`src/rtl/aes_pkg.sv`:
```
// Shared constants for the AES datapath and its pipeline registers.
package aes_pkg;

   // AES state and key widths.
   localparam int unsigned AES_BLOCK_W    = 128;
   localparam int unsigned AES_KEY_W      = 128;

   // Default number of register stages between round stages.
   localparam int unsigned PIPE_DEPTH_DEF = 2;

endpackage

```
`src/rtl/pipe_reg_stage.sv`:
```
// One elastic pipeline stage: a valid bit plus a WIDTH-bit data register.
// Optional macro PIPE_REG_CHAIN_DATA_RST_EN: rst and flush also clear the data register.
module pipe_reg_stage
   import aes_pkg::*;
#(
   parameter int unsigned WIDTH = AES_BLOCK_W
) (
   input  logic             clk,
   input  logic             rst,
   input  logic             flush,
   input  logic             adv,
   input  logic             load,
   input  logic             src_valid,
   input  logic [WIDTH-1:0] src_data,
   output logic             valid,
   output logic [WIDTH-1:0] data
);

   logic             valid_q;
   logic [WIDTH-1:0] data_q;

   // Valid bit follows its source whenever the stage advances; rst/flush empty it.
   always_ff @(posedge clk) begin
      if (rst || flush) begin
         valid_q <= 1'b0;
      end else if (adv) begin
         valid_q <= src_valid;
      end
   end

`ifdef PIPE_REG_CHAIN_DATA_RST_EN
   // Data captured only on a real load; cleared on rst/flush so no state lingers.
   always_ff @(posedge clk) begin
      if (rst || flush) begin
         data_q <= '0;
      end else if (load) begin
         data_q <= src_data;
      end
   end
`else
   // Data captured only on a real load; bubbles leave it untouched.
   always_ff @(posedge clk) begin
      if (load) begin
         data_q <= src_data;
      end
   end
`endif

   assign valid = valid_q;
   assign data  = data_q;

endmodule

```
`src/rtl/pipe_reg_chain.sv`:
```
// Elastic DEPTH-stage WIDTH-bit register pipeline with valid/ready handshake,
// bubble collapsing and flush. Ready is combinational through the chain; data
// and valid are fully registered, so there is no path from in_* to out_*.
// Optional macro PIPE_REG_CHAIN_DATA_RST_EN: rst and flush also zero all data.
module pipe_reg_chain
   import aes_pkg::*;
#(
   parameter  int unsigned WIDTH = AES_BLOCK_W,
   parameter  int unsigned DEPTH = PIPE_DEPTH_DEF,
   localparam int unsigned CNT_W = $clog2(DEPTH + 1)
) (
   input  logic             clk,
   input  logic             rst,
   input  logic             flush,
   input  logic             in_valid,
   output logic             in_ready,
   input  logic [WIDTH-1:0] in_data,
   output logic             out_valid,
   input  logic             out_ready,
   output logic [WIDTH-1:0] out_data,
   output logic [CNT_W-1:0] occupancy
);

   logic [DEPTH-1:0] v;
   logic [DEPTH-1:0] adv;
   logic [DEPTH-1:0] load;
   logic [DEPTH-1:0] src_valid;
   logic [WIDTH-1:0] src_data [DEPTH];
   logic [WIDTH-1:0] d        [DEPTH];
   logic             tail_full;

   // Stage i advances unless it and every stage downstream of it is full
   // while the sink stalls; unrolled this way to avoid a self-referencing chain.
   always_comb begin
      adv       = '0;
      tail_full = 1'b1;
      for (int i = 0; i < DEPTH; i++) begin
         tail_full = 1'b1;
         for (int j = i; j < DEPTH; j++) begin
            tail_full = tail_full & v[j];
         end
         adv[i] = out_ready | ~tail_full;
      end
   end

   // Occupancy is the population count of the registered valid bits.
   always_comb begin
      occupancy = '0;
      for (int i = 0; i < DEPTH; i++) begin
         occupancy = occupancy + CNT_W'(v[i]);
      end
   end

   for (genvar i = 0; i < DEPTH; i++) begin : g_stage
      if (i == 0) begin : g_head
         assign src_valid[i] = in_valid;
         assign src_data[i]  = in_data;
      end else begin : g_body
         assign src_valid[i] = v[i-1];
         assign src_data[i]  = d[i-1];
      end

      // No transfers at all during rst or flush.
      assign load[i] = adv[i] & src_valid[i] & ~flush & ~rst;

      pipe_reg_stage #(
         .WIDTH(WIDTH)
      ) u_stage (
         .clk      (clk),
         .rst      (rst),
         .flush    (flush),
         .adv      (adv[i]),
         .load     (load[i]),
         .src_valid(src_valid[i]),
         .src_data (src_data[i]),
         .valid    (v[i]),
         .data     (d[i])
      );
   end

   assign in_ready  = adv[0] & ~flush & ~rst;
   assign out_valid = v[DEPTH-1] & ~flush & ~rst;
   assign out_data  = d[DEPTH-1];

endmodule

```
`config.mk`:
```
export PLATFORM = ihp-sg13g2
export DESIGN_NAME = pipe_reg_chain
export DESIGN_NICKNAME = d
export VERILOG_FILES = /design/src/rtl/aes_pkg.sv /design/src/rtl/pipe_reg_stage.sv /design/src/rtl/pipe_reg_chain.sv
export SDC_FILE = /design/constraint.sdc
export NUM_CORES = 1
export LEC_CHECK = 0
export BUFFER_PORTS_ARGS = -buffer_cell sg13g2_buf_4
export CELL_PAD_IN_SITES_DETAIL_PLACEMENT = 0
export CELL_PAD_IN_SITES_GLOBAL_PLACEMENT = 2
export CORE_ASPECT_RATIO = 0.8
export CORE_UTILIZATION = 40
export DETAILED_ROUTE_END_ITERATION = 12
export GPL_TIMING_DRIVEN = 0
export HOLD_SLACK_MARGIN = 0.15
export PLACE_DENSITY_LB_ADDON = 0.1
export SYNTH_ARGS = -nofsm -noshare
export SYNTH_HDL_FRONTEND = slang
export SYNTH_SLANG_ARGS = --single-unit
```
`constraint.sdc`:
```
create_clock -name clk -period 1.1 [get_ports clk]
set_input_delay 0.22 -clock clk [delete_from_list [all_inputs] [get_ports clk]]
set_output_delay 0.22 -clock clk [all_outputs]
set_load 0.05 [all_outputs]
```
`ihp-sg13g2_excerpts/config.mk`:
```
# From ihp-sg13g2/config.mk (excerpt)
# A value set with ?= is a default, which the design's own settings replace.
export DONT_USE_CELLS += \
sg13g2_lgcp_1 \
sg13g2_sighold \
sg13g2_slgcp_1 \
sg13g2_dfrbp_2
export CORE_MARGIN ?= 17.5
export PLACE_DENSITY ?= 0.65
export MIN_ROUTING_LAYER    ?= Metal2
export MAX_ROUTING_LAYER    ?= Metal5
```
`ihp-sg13g2_excerpts/tech.lef`:
```
# From ihp-sg13g2/lef/sg13g2_tech.lef (excerpt)
LAYER Metal2
  TYPE ROUTING ;
  DIRECTION VERTICAL ;
  PITCH 0.48 ;
  WIDTH 0.20 ;
END Metal2
LAYER Metal3
  TYPE ROUTING ;
  DIRECTION HORIZONTAL ;
  PITCH 0.42 ;
  WIDTH 0.20 ;
END Metal3
LAYER Metal4
  TYPE ROUTING ;
  DIRECTION VERTICAL ;
  PITCH 0.48 ;
  WIDTH 0.20 ;
END Metal4
LAYER Metal5
  TYPE ROUTING ;
  DIRECTION HORIZONTAL ;
  PITCH 0.42 ;
  WIDTH 0.20 ;
END Metal5
# From ihp-sg13g2/lef/sg13g2_stdcell.lef (excerpt)
SITE CoreSite
  CLASS CORE ;
  SIZE 0.48 BY 3.78 ;
END CoreSite
```
`ihp-sg13g2_excerpts/setRC.tcl`:
```
# From ihp-sg13g2/setRC.tcl (excerpt)
# kohm/um and pF/um, for estimates until the routed wires are extracted.
set_layer_rc -layer Metal2 -resistance 2.53519E-03 -capacitance 1.69121E-04
set_layer_rc -layer Metal3 -resistance 1.54329E-03 -capacitance 1.82832E-04
set_layer_rc -layer Metal4 -resistance 6.31424E-04 -capacitance 1.66454E-04
set_layer_rc -layer Metal5 -resistance 6.84051E-04 -capacitance 8.57431E-05
set_wire_rc -signal -resistance 2.07259E-03 -capacitance 1.73072E-04
set_wire_rc -clock -resistance 2.48603E-03 -capacitance 1.44812E-04
```
`ihp-sg13g2_excerpts/cells.lib`:
```
/* An excerpt, not the whole library; the values are those that the flow read. Cells: for some kinds
   of gate, the type with the most total area after synthesis of the first run. Some cells of the
   worst setup path after layout of the first run are included. Some of that path's arcs have their
   delay table, with only the index points near the path's slews and loads. Of an arc's conditions,
   only those that set its delay on the path are kept. Other cells, attributes and tables are
   omitted. */
/* ihp-sg13g2/lib/sg13g2_stdcell_typ_1p20V_25C.lib */
library (sg13g2_stdcell_typ_1p20V_25C) {
  delay_model : table_lookup;
  capacitive_load_unit (1,pf);
  leakage_power_unit : "1pW";
  time_unit : "1ns";
  voltage_unit : "1V";
  input_threshold_pct_fall : 50;
  input_threshold_pct_rise : 50;
  nom_temperature : 25;
  nom_voltage : 1.2;
  output_threshold_pct_fall : 50;
  output_threshold_pct_rise : 50;
  slew_lower_threshold_pct_fall : 20;
  slew_lower_threshold_pct_rise : 20;
  slew_upper_threshold_pct_fall : 80;
  slew_upper_threshold_pct_rise : 80;
  operating_conditions (sg13g2_stdcell_typ_1p20V_25C) {
    process : 1;
    temperature : 25;
    voltage : 1.2;
  }
  lu_table_template (TIMING_DELAY_7x7ds1) {
    variable_1 : input_net_transition;
    variable_2 : total_output_net_capacitance;
  }
  cell (sg13g2_and2_1) {
    area : 9.072;
    cell_leakage_power : 137.61;
    pin (X) {
      direction : "output";
      function : "(A*B)";
      max_capacitance : 0.3;
    }
    pin (A) {
      direction : "input";
      capacitance : 0.00254256;
    }
    pin (B) {
      direction : "input";
      capacitance : 0.00253612;
    }
  }
  cell (sg13g2_buf_16) {
    area : 45.36;
    cell_leakage_power : 1385.39;
    pin (X) {
      direction : "output";
      function : "A";
      max_capacitance : 4.8;
    }
    pin (A) {
      direction : "input";
      capacitance : 0.0170499;
    }
  }
  cell (sg13g2_buf_4) {
    area : 14.5152;
    pin (X) {
      direction : "output";
      function : "A";
      max_capacitance : 1.2;
      timing () {
        related_pin : "A";
        timing_sense : positive_unate;
        timing_type : combinational;
        cell_rise (TIMING_DELAY_7x7ds1) {
          index_1 ("0.0186, 0.0966");
          index_2 ("0.001, 0.0936, 0.156");
          values ( \
            "0.0708627, 0.146472, 0.190494", \
            "0.112562, 0.189354, 0.233147" \
          );
        }
      }
    }
    pin (A) {
      direction : "input";
      capacitance : 0.00370215;
    }
  }
  cell (sg13g2_dfrbpq_1) {
    area : 48.9888;
    cell_leakage_power : 510.516;
    pin (Q) {
      direction : "output";
      function : "IQ";
      max_capacitance : 0.3;
    }
    pin (CLK) {
      direction : "input";
      capacitance : 0.00276968;
    }
    pin (D) {
      direction : "input";
      capacitance : 0.00141962;
    }
    pin (RESET_B) {
      direction : "input";
      capacitance : 0.00508666;
    }
    ff (IQ,IQN) {
      clear : "RESET_B'";
      clocked_on : "CLK";
      next_state : "D";
    }
  }
  cell (sg13g2_dfrbpq_2) {
    area : 50.8032;
    pin (Q) {
      direction : "output";
      function : "IQ";
      max_capacitance : 0.6;
      timing () {
        related_pin : "CLK";
        timing_sense : non_unate;
        timing_type : rising_edge;
        cell_rise (TIMING_DELAY_7x7ds1) {
          index_1 ("0.0186, 0.0966");
          index_2 ("0.001, 0.0468, 0.078");
          values ( \
            "0.167479, 0.239245, 0.282804", \
            "0.205028, 0.276785, 0.320311" \
          );
        }
      }
    }
    pin (CLK) {
      direction : "input";
      capacitance : 0.00277906;
    }
    pin (D) {
      direction : "input";
      capacitance : 0.00142328;
    }
    pin (RESET_B) {
      direction : "input";
      capacitance : 0.00513072;
    }
    ff (IQ,IQN) {
      clear : "RESET_B'";
      clocked_on : "CLK";
      next_state : "D";
    }
  }
  cell (sg13g2_mux2_1) {
    area : 18.144;
    cell_leakage_power : 246.339;
    pin (X) {
      direction : "output";
      function : "(!S*A0)+(S*A1)";
      max_capacitance : 0.3;
      timing () {
        related_pin : "S";
        timing_sense : negative_unate;
        timing_type : combinational;
        when : "(A0 * !A1)";
        cell_fall (TIMING_DELAY_7x7ds1) {
          index_1 ("0.0186, 0.0966");
          index_2 ("0.001, 0.0234, 0.039");
          values ( \
            "0.138607, 0.204684, 0.240811", \
            "0.171992, 0.237997, 0.274246" \
          );
        }
      }
    }
    pin (A0) {
      direction : "input";
      capacitance : 0.00278055;
    }
    pin (A1) {
      direction : "input";
      capacitance : 0.00288461;
    }
    pin (S) {
      direction : "input";
      capacitance : 0.00505031;
    }
  }
  cell (sg13g2_nand2b_1) {
    area : 9.072;
    cell_leakage_power : 128.618;
    pin (Y) {
      direction : "output";
      function : "!(!A_N*B)";
      max_capacitance : 0.3;
    }
    pin (A_N) {
      direction : "input";
      capacitance : 0.00224218;
    }
    pin (B) {
      direction : "input";
      capacitance : 0.00302537;
    }
  }
  cell (sg13g2_nand3_1) {
    area : 9.072;
    pin (Y) {
      direction : "output";
      function : "!(A*B*C)";
      max_capacitance : 0.3;
      timing () {
        related_pin : "A";
        timing_sense : negative_unate;
        timing_type : combinational;
        cell_rise (TIMING_DELAY_7x7ds1) {
          index_1 ("0.0186, 0.0966");
          index_2 ("0.001, 0.0234");
          values ( \
            "0.0256186, 0.0893872", \
            "0.0492942, 0.132368" \
          );
        }
      }
    }
    pin (A) {
      direction : "input";
      capacitance : 0.00287977;
    }
    pin (B) {
      direction : "input";
      capacitance : 0.00300949;
    }
    pin (C) {
      direction : "input";
      capacitance : 0.00297917;
    }
  }
}
```
======== Yosys cells after proc, flatten, opt, wreduce, memory -nomap -nowiden ========
Index checks and enable logic that the tools add are counted.
storage, ports and cells
  flip-flop bits (word level) ............. 258
  bits of input ports ..................... 133
  output and inout bits ................... 132
  word-level logic and storage cells ...... 23
cells by class
  add/sub/neg operators ................... 1
  bitwise gates (word level) .............. 17
  reductions and logical operators ........ 1
operator list
  operator            number
  $and A1 B1 Y1       11
  $not A1 Y1          4
  $add A1 B1 Y2       1
  $or A1 B1 Y1        2
  $logic_or A1 B1 Y1  1

======== Depth between registers and ports, before layout ========
Gate-level depths: netlist of the first run.
  depth after elaboration ................. 6
  depth in mapped cells ................... 6
  gate-level depth less buffers ........... 3

======== Cells and area by module ========
A second synthesis of the first run with hierarchy kept.
unflattened totals
  cell total of the unflattened synthesis .. 559
  area total of the unflattened synthesis .. 18690.1 um^2
by module, submodules not included
  module          instances  cells an instance  area each (um^2)  sequential area each (um^2)
  pipe_reg_stage  2          275                9297.0            6319.6
  pipe_reg_chain  1          9                  96.2              0.0

======== Worst setup path after synthesis of the first run ========
Ideal clock, no wire load.
  path kind ............................... input-to-reg
  start point ............................. input port out_ready
  end point ............................... register g_stage[0].u_stage.data_q[100]
  arrival time ............................ 851 ps
  data required time ...................... 978 ps
  setup slack ............................. 127 ps
  stages on the path ...................... 6
  cells stage by stage .................... nand3b_1 nand3_1 buf_4 buf_16 buf_16 mux2_1
between the ends
  cells in the longest elaborated chain, start to end .. 4
RTL lines
  what                         RTL line              RTL
  start, declared              pipe_reg_chain.sv:19  input logic out_ready,
  $or A1 B1 Y1                 pipe_reg_chain.sv:42  adv[i] = out_ready | ~tail_full;
  $and A1 B1 Y1 (3 in series)  pipe_reg_chain.sv:64  assign load[i] = adv[i] & src_valid[i] & ~flush & ~rst;
  end signal, assigned         pipe_reg_stage.sv:44  data_q <= src_data;
  end, declared                pipe_reg_stage.sv:20  logic [WIDTH-1:0] data_q;
Every way passes these cells.
A chain may end at the register's enable or synchronous reset.

======== Worst setup path after layout of the first run ========
  start point ............................. register g_stage[0].u_stage.valid_q
  end point ............................... register g_stage[0].u_stage.data_q[106]
between the ends
  cells in the longest elaborated chain, start to end .. 6
RTL lines
  what                         RTL line              RTL
  start, declared              pipe_reg_stage.sv:19  logic valid_q;
  start signal, assigned       pipe_reg_stage.sv:27  valid_q <= src_valid;
  $and A1 B1 Y1                pipe_reg_chain.sv:40  tail_full = tail_full & v[j];
  $not A1 Y1                   pipe_reg_chain.sv:42
  $or A1 B1 Y1                 pipe_reg_chain.sv:42
  $and A1 B1 Y1 (3 in series)  pipe_reg_chain.sv:64
Every way passes these cells.

======== Cells and area after synthesis of the first run, for the excerpt's cell types ========
instances and area
  cell                          number  area (um^2)
  dfrbpq_1                      258     12639.1
  mux2_1                        256     4644.9
  buf_16                        26      1179.4
  and2_1                        5       45.4
  buf_4                         2       29.0
  nand2b_1                      3       27.2
  nand3_1                       2       18.1
  types not in the excerpt (6)  134     1021.5
  total                         686     19604.6

======== Worst setup path after layout of the first run, arc by arc ========
Loads are pin plus wire capacitance. Wire resistance can move a delay away from a plain table lookup.
launch
  path kind ............................... reg-to-reg
  clock arrival at the launching flip-flop .. 0.2981 ns
arc by arc
  cell      pins      edge in and out  input wire delay (ns)  input slew (ns)  load capacitance (pF)  arc delay (ns)  arrival at the output (ns)
  dfrbpq_2  CLK -> Q  rise -> rise     0.0000                 0.0260           0.0124                 0.1889          0.4870
  nand3b_1  C -> Y    rise -> fall     0.0001                 0.0390           0.0083                 0.1113          0.5984
  nand3_1   A -> Y    fall -> rise     0.0001                 0.0927           0.0103                 0.0822          0.6806
  buf_4     A -> X    rise -> rise     0.0002                 0.0654           0.0373                 0.1257          0.8065
  buf_16    A -> X    rise -> rise     0.0003                 0.0532           0.0424                 0.0807          0.8875
  buf_16    A -> X    rise -> rise     0.0011                 0.0256           0.1693                 0.0910          0.9795
  buf_16    A -> X    rise -> rise     0.0035                 0.0549           0.0401                 0.0811          1.0641
  buf_16    A -> X    rise -> rise     0.0008                 0.0251           0.0560                 0.0699          1.1348
  mux2_1    S -> X    rise -> fall     0.0003                 0.0273           0.0068                 0.1595          1.2947
at the end point
  arrival time ............................ 1.2948 ns
  data required time ...................... 1.2774 ns
  setup slack ............................. -0.0173 ns

==> results of run 1 <==
## worst min-delay path: cells and delay by family
kind / cells / cell delay (ps)
buf+inv: 1 / 70
simple gates: 3 / 210
## state kept, by name, summed over array words and instances, names as in the netlist
register	flops
g_stage.u_stage.valid	2
g_stage.u_stage.data	256
## cells in the final DEF (no fill, tap or decap)
| cell type | netlist | layout |
|---|---|---|
| mux2_1 | 256 | 256 |
| buf_2 | 0 | 7 |
| and2_1 | 5 | 4 |
| nand3b_1 | 1 | 1 |
| buf_1 | 128 | 144 |
| buf_8 | 2 | 18 |
| buf_4 | 2 | 264 |
| tiehi | 1 | 258 |
| nor2_2 | 1 | 1 |
| xor2_1 | 1 | 1 |
| nand3_1 | 2 | 2 |
| dfrbpq_2 | 0 | 2 |
| dfrbpq_1 | 258 | 256 |
| and2_2 | 0 | 1 |
| buf_16 | 26 | 107 |
| nand2b_1 | 3 | 3 |
| dlygate4sd3_1 | 0 | 130 |
## what timing repair did
action / in CTS / in global routing
setup buffers: 21 / 20
hold buffers: 130 / 0
pin swaps: 3 / 2
endpoints found under the setup margin: 245 / 218
resized for setup: 109 / 36
endpoints found under the hold margin: 130 / 0
gates cloned: 0 / 0
## per-layer routing
layer   wire length (um)  share of wire [%]  up-vias  track usage (%)
Metal5                 0                  0        -                0
Metal4                41               0.11        0                0
Metal3             15800                 44       10             11.8
Metal2             20300                 56     2584             17.7
Metal1                 -                  -     3732                -
## how the worst max path moves through the flow
stage	end	cells past startpoint	from	slack (ps)
detailed placement	g_stage[0].u_stage.data[35]	9	out_ready	-1020
CTS	g_stage[0].u_stage.data[106]	8	g_stage[1].u_stage.valid	-40
finish	g_stage[0].u_stage.data[106]	8	g_stage[0].u_stage.valid	-20
global route	g_stage[0].u_stage.data[106]	8	g_stage[1].u_stage.valid	-80
global placement	g_stage[0].u_stage.data[84]	7	out_ready	-70
floorplan	g_stage[0].u_stage.data[100]	6	out_ready	130
## Yosys cell counts
master    count  area (um^2)
buf_4         2         29.0
mux2_1      256         4640
nor2_2        1         10.9
buf_16       26         1180
dfrbpq_1    258        12600
nand3b_1      1         12.7
nand2b_1      3         27.2
buf_1       128          929
buf_8         2         47.2
xor2_1        1         14.5
tiehi         1         7.26
and2_1        5         45.4
nand3_1       2         18.1
## area by class of cell
class                   instances  area (um^2)
fillers                      2149        17000
flip-flops and latches        258        12600
repair buffers                462         8040
multi-input cells             269         4780
plain buffers                 158         2230
clock buffers                  50         2070
tie cells                     258         1870
## cells by family (layout without fill, tap and decap cells)
kind of cell / count (synthesis) / after routing
flops: 258 / 258
buf+inv: 158 / 670
simple gates: 12 / 12
mux: 256 / 256
xor+xnor: 1 / 1
other cells: 1 / 258
## power by group through the flow
stage          sequential [mW]  combinational [mW]  clock [mW]
3_3_place_gp              16.5                7.03           0
4_1_cts                   16.5                7.53        9.03
2_1_floorplan             16.3                4.62           0
3_5_place_dp              16.6                7.07           0
5_1_grt                   16.7                7.93        9.35
6_report                  16.5                7.49        8.84
==> results.json, run 1 <==
{
  "status": "finished, violations left",
  "violations": "negative setup slack",
  "hold_viol": 0,
  "htree_levels": 3,
  "grt_overflow": 0,
  "vias": 6326,
  "netlist_area_um2": 19600,
  "synth_compound_area_share_pct": 0,
  "grt_pass1_vias": 7392,
  "p_sw_mw": 7.39,
  "yosys.area_share.simple_pct": 0.583,
  "globalplace.congestion": 0.531,
  "syn_area_per_cell_um2": 28.6,
  "io_pins": 265,
  "max_freq_ghz": 0.895,
  "die_area_um2": 65800,
  "numCtsBuffers": 42,
  "worst-path-max-fanout": 8,
  "critPathTopFamily": "buffers and inverters",
  "crit_chain": "nand3b_1 > nand3_1 > buf_4 > buf_16 > buf_16 > buf_16 > buf_16 > mux2_1",
  "cts_tree": "done",
  "drtIter0Drc": 183,
  "place_hpwl_mm": 27.3,
  "fin_crit_sh_pct": 102,
  "setup_slack_ps": -17.3,
  "track_usage_pct": 7.22,
  "drcViolationCount": 0,
  "cp_num_buf_inv": 5,
  "wirelength_mm": 36.2,
  "muxShareOfSynthArea_pct": 23.7,
  "drt-vias-per-instance": 4.35,
  "synth_cells": 686,
  "hold_ws_ps": 227,
  "dp_slack_ps": -1020,
  "crit_type": "reg2reg",
  "die_h_um": 233,
  "pwr-share-comb_pct": 22.8,
  "p_clk_share_pct": 27.0,
  "finalMaxSlewViolations": 0,
  "ant_nets": 0,
  "grt_max_degree": 9,
  "crit_arrival_ps": 1290,
  "setup_violations": 34,
  "finalSetupTns_ps": -138,
  "r2r_end": "g_stage[0].u_stage.data[106]",
  "hold_path_depth": 4,
  "power_frac_seq_pct": 50.2,
  "die_x_um": 283,
  "p_int_mw": 25.4,
  "cp-start-kind": "register",
  "worst_pin_slew_ps": 107,
  "p_total_mw": 32.8,
  "seq_area_frac_synth_pct": 64.5,
  "cp-end-kind": "register",
  "cp_slowest_cell": "dfrbpq_2",
  "clkTransAtPathRegs_ps": 30,
  "area_growth_pct": 61.4,
  "fin_nets": 1582,
  "cts.sinks": 258,
  "r2r_start": "g_stage[0].u_stage.valid",
  "hold_path.class": "in2reg",
  "maxCapViolations": 0,
  "antennaDiodeCount": 0,
  "p_leak_nw": 1420,
  "ys_seq_elements": 258,
  "p_sw_share_pct": 22.5,
  "clock_latency_ps": 300,
  "cts_root_buf": "buf_8",
  "synthDistinctLibCells": 13,
  "grt_pass1_wl_mm": 54.1,
  "antenna_found_initial": 0,
  "slew_headroom_pct": 95.7,
  "powerDensity_nw_per_um2": 1040,
  "synthXorXnorAreaFrac_pct": 0.0740,
  "cpPeakStageDelay_ps": 190,
  "postPlaceCellArea_um2": 25500,
  "placedCellCount": 1235,
  "port_buffers": 264,
  "core_um2": 48600,
  "cts_buffer_depth": 3,
  "rrSetupSlack_ps": -20,
  "start_util_pct": 40.3,
  "fin_area_um2": 31600,
  "holdCritStartpoint": "out_ready",
  "peakVddDrop_mv": 41.9,
  "crit_top_cell": "buf_16",
  "rsz0062_at_grt": "yes",
  "ys_warn_count": 1,
  "drt_pre_antenna_iters": 4,
  "drv_fanout": 0,
  "rows": 52,
  "finClkSkew_ps": 5.04,
  "drive_above_1_share_pct": 27.5,
  "holdPathEnd": "g_stage[1].u_stage.valid",
  "cp.required_ps": 1280,
  "stdcell_count": 1455,
  "fin_util_pct": 65.1,
  "avgRoutedWirePerCell_um": 24.8,
  "rr_worst_depth": 8,
  "tap_cells": 0,
  "period_needed_ps": 1120,
  "synth_comb_area_leader": "multiplexers"
}
No activity file was read; power rests on OpenSTA's default activity.
==> run 2, diff against run 1 <==
Settings changed: CORE_UTILIZATION 40 to 36, SYNTH_HIERARCHICAL from default to 1.
Clock period 1.1 ns to 0.95 ns, I/O delays scaled along.
==> run 2 against run 1 <==
  * The flow still finishes with violations (negative setup slack)
  * Count of clock-buffer cells in the layout is the same
  * Synthesized cell count decreased by 19%
  * Flip-flop and latch count unchanged
  * Sequential power is 16% higher
  * Final cell count down 8.0%
  * Combinational power is 6.5% higher
  * First-iteration DRC count shrank 0.55%
  * Total power up 14%
  * Largest power group unchanged
==> results.json, run 2 <==
{
  "grt_max_degree": 9,
  "dp_slack_ps": -1150,
  "violations": "negative setup slack",
  "die_h_um": 239,
  "cp_slowest_cell": "dfrbpq_2",
  "largest_register_ffs": 256,
  "io_pins": 265,
  "synth_comb_area_leader": "multiplexers",
  "synth_compound_area_share_pct": 0,
  "rsz0062_at_grt": "yes",
  "cpPeakStageDelay_ps": 190,
  "crit_cells": 7,
  "final_cell_mix": "261 x buf_4, 258 x mux2_1, 258 x tiehi",
  "hold_viol": 0,
  "synthDistinctLibCells": 11,
  "crit_top_cell": "buf_16",
  "final_common_cell": "buf_4",
  "syn_area_per_cell_um2": 33.4,
  "clkTransAtPathRegs_ps": 30,
  "crit_arrival_ps": 1280,
  "critPathTopFamily": "buffers and inverters",
  "p_leak_nw": 1620,
  "area_growth_pct": 67.3,
  "drcViolationCount": 0,
  "finClkSkew_ps": 4.99,
  "fin_crit_sh_pct": 116,
  "muxShareOfSynthArea_pct": 25.0,
  "drtIter0Drc": 182,
  "start_util_pct": 36.7,
  "ys_seq_elements": 258,
  "ys.flop_type": "dfrbpq_1",
  "period_needed_ps": 1110,
  "grt_pass1_vias": 6929,
  "port_buffers": 264,
  "finalMaxSlewViolations": 0,
  "wirelength_mm": 35.5,
  "setup_violations": 250,
  "htree_levels": 3,
  "powerDensity_nw_per_um2": 1200,
  "drv_fanout": 0,
  "synth_top_area_share_pct": 67.6,
  "nFillCells": 2322,
  "synth_cells": 559,
  "grt_pass1_wl_mm": 52.6,
  "maxCapViolations": 0,
  "cp-end-kind": "register",
  "antenna_found_initial": 0,
  "cp.required_ps": 1130,
  "tap_cells": 0,
  "drt_pre_antenna_iters": 4,
  "cts_tree": "done",
  "netlist_area_um2": 18700,
  "slew_headroom_pct": 95.1,
  "yosys-top-cells-count": "258 x dfrbpq_1, 258 x mux2_1, 26 x buf_16, 5 x and2_1, 3 x nor2_1",
  "rows": 53,
  "numCtsBuffers": 42,
  "setup_slack_ps": -157,
  "cts_buffer_depth": 3,
  "ys_warn_count": 5,
  "globalplace.congestion": 0.532,
  "synthXorXnorAreaFrac_pct": 0.0777,
  "peakVddDrop_mv": 15.4,
  "cts.sinks": 258,
  "crit_chain": "nand3b_1 > and3_2 > buf_16 > buf_16 > buf_16 > buf_16 > mux2_1",
  "cp_num_buf_inv": 4,
  "worst-path-max-fanout": 8,
  "synth_top_area_cell": "dfrbpq_1",
  "ys_top_cells_by_area": "dfrbpq_1 68%, mux2_1 25%, buf_16 6.3%, buf_8 0.25%, and2_1 0.24%",
  "status": "finished, violations left",
  "clock_latency_ps": 300,
  "fin_nets": 1465,
  "hold_path_depth": 1,
  "cp-start-kind": "register",
  "ant_nets": 0,
  "yosys.area_share.simple_pct": 0.612,
  "track_usage_pct": 6.68,
  "drt-vias-per-instance": 4.50,
  "avgRoutedWirePerCell_um": 26.5,
  "die_x_um": 290,
  "hold_path.class": "reg2reg",
  "crit_type": "reg2reg",
  "cts_root_buf": "buf_8",
  "antennaDiodeCount": 0,
  "rr_worst_depth": 7,
  "worst_pin_slew_ps": 123,
  "stdcell_count": 1338,
  "place_hpwl_mm": 26.6,
  "placedCellCount": 1107,
  "max_freq_ghz": 0.904,
  "seq_area_frac_synth_pct": 67.6,
  "core_um2": 51000,
  "die_area_um2": 69200,
  "grt_overflow": 0,
  "drive_above_1_share_pct": 30.9,
  "vias": 6022
}
run 2: what timing repair did:
action | in CTS | in global routing
pin swaps | 5 | 2
hold buffers | 132 | 1
setup buffers | 36 | 18
resized for setup | 152 | 40
setup endpoints to repair | 252 | 248
hold endpoints to repair | 130 | 1
run 2: per-layer routing:
| metal | global-route usage (%) | routed length (um) | up-vias |
|---|---|---|---|
| Metal3 | 11.0 | 15800 | 10 |
| Metal2 | 16.2 | 19400 | 2509 |
| Metal4 | 0.0805 | 232 | 0 |
| Metal1 | - | - | 3503 |
| Metal5 | 0 | 0 | - |
run 2: cells by family after synthesis:
group | Yosys count
mux | 258
flops | 258
buf+inv | 28
simple gates | 12
other cells | 2
xor+xnor | 1
run 2: final timing paths:
check,from,endpoint,slack [ps]
worst min register to register,g_stage[0].u_stage/data[60],g_stage[1].u_stage/data[60],310
worst max register to register,g_stage[1].u_stage/valid,g_stage[0].u_stage/data[14],-160
worst min-delay path,g_stage[0].u_stage/data[60],g_stage[1].u_stage/data[60],310
worst max-delay path,g_stage[1].u_stage/valid,g_stage[0].u_stage/data[14],-160
run 2: metrics by stage:
step	setup TNS (ps)	hold slack [ps]	util [%]	instance area (um^2)	total power, mW
after global placement	-29800	300	47.8	24400	26.7
after CTS	-20340	304	60.2	30700	37.7
final	-22840	307	61.3	31300	37.4
after global routing	-34390	301	61.3	31300	38.7
after detailed placement	-212850	303	48.2	24600	26.8
after floorplan	0	299	-	20600	23.6
run 2: area by class of cell:
class / count / area, um^2 / area share, %
Timing Repair Buffer: 476 / 8780 / 28.1
Buffer: 25 / 1090 / 3.49
Sequential cell: 258 / 12600 / 40.4
Multi-Input combinational cell: 271 / 4810 / 15.4
Tie cell: 258 / 1870 / 5.99
Clock buffer: 50 / 2070 / 6.63
run 2: power by group:
group / switching [mW] / internal, mW / total [mW]
clock: 3.33 / 6.94 / 10.3
sequential: 0.932 / 18.2 / 19.2
combinational: 4.16 / 3.82 / 7.98
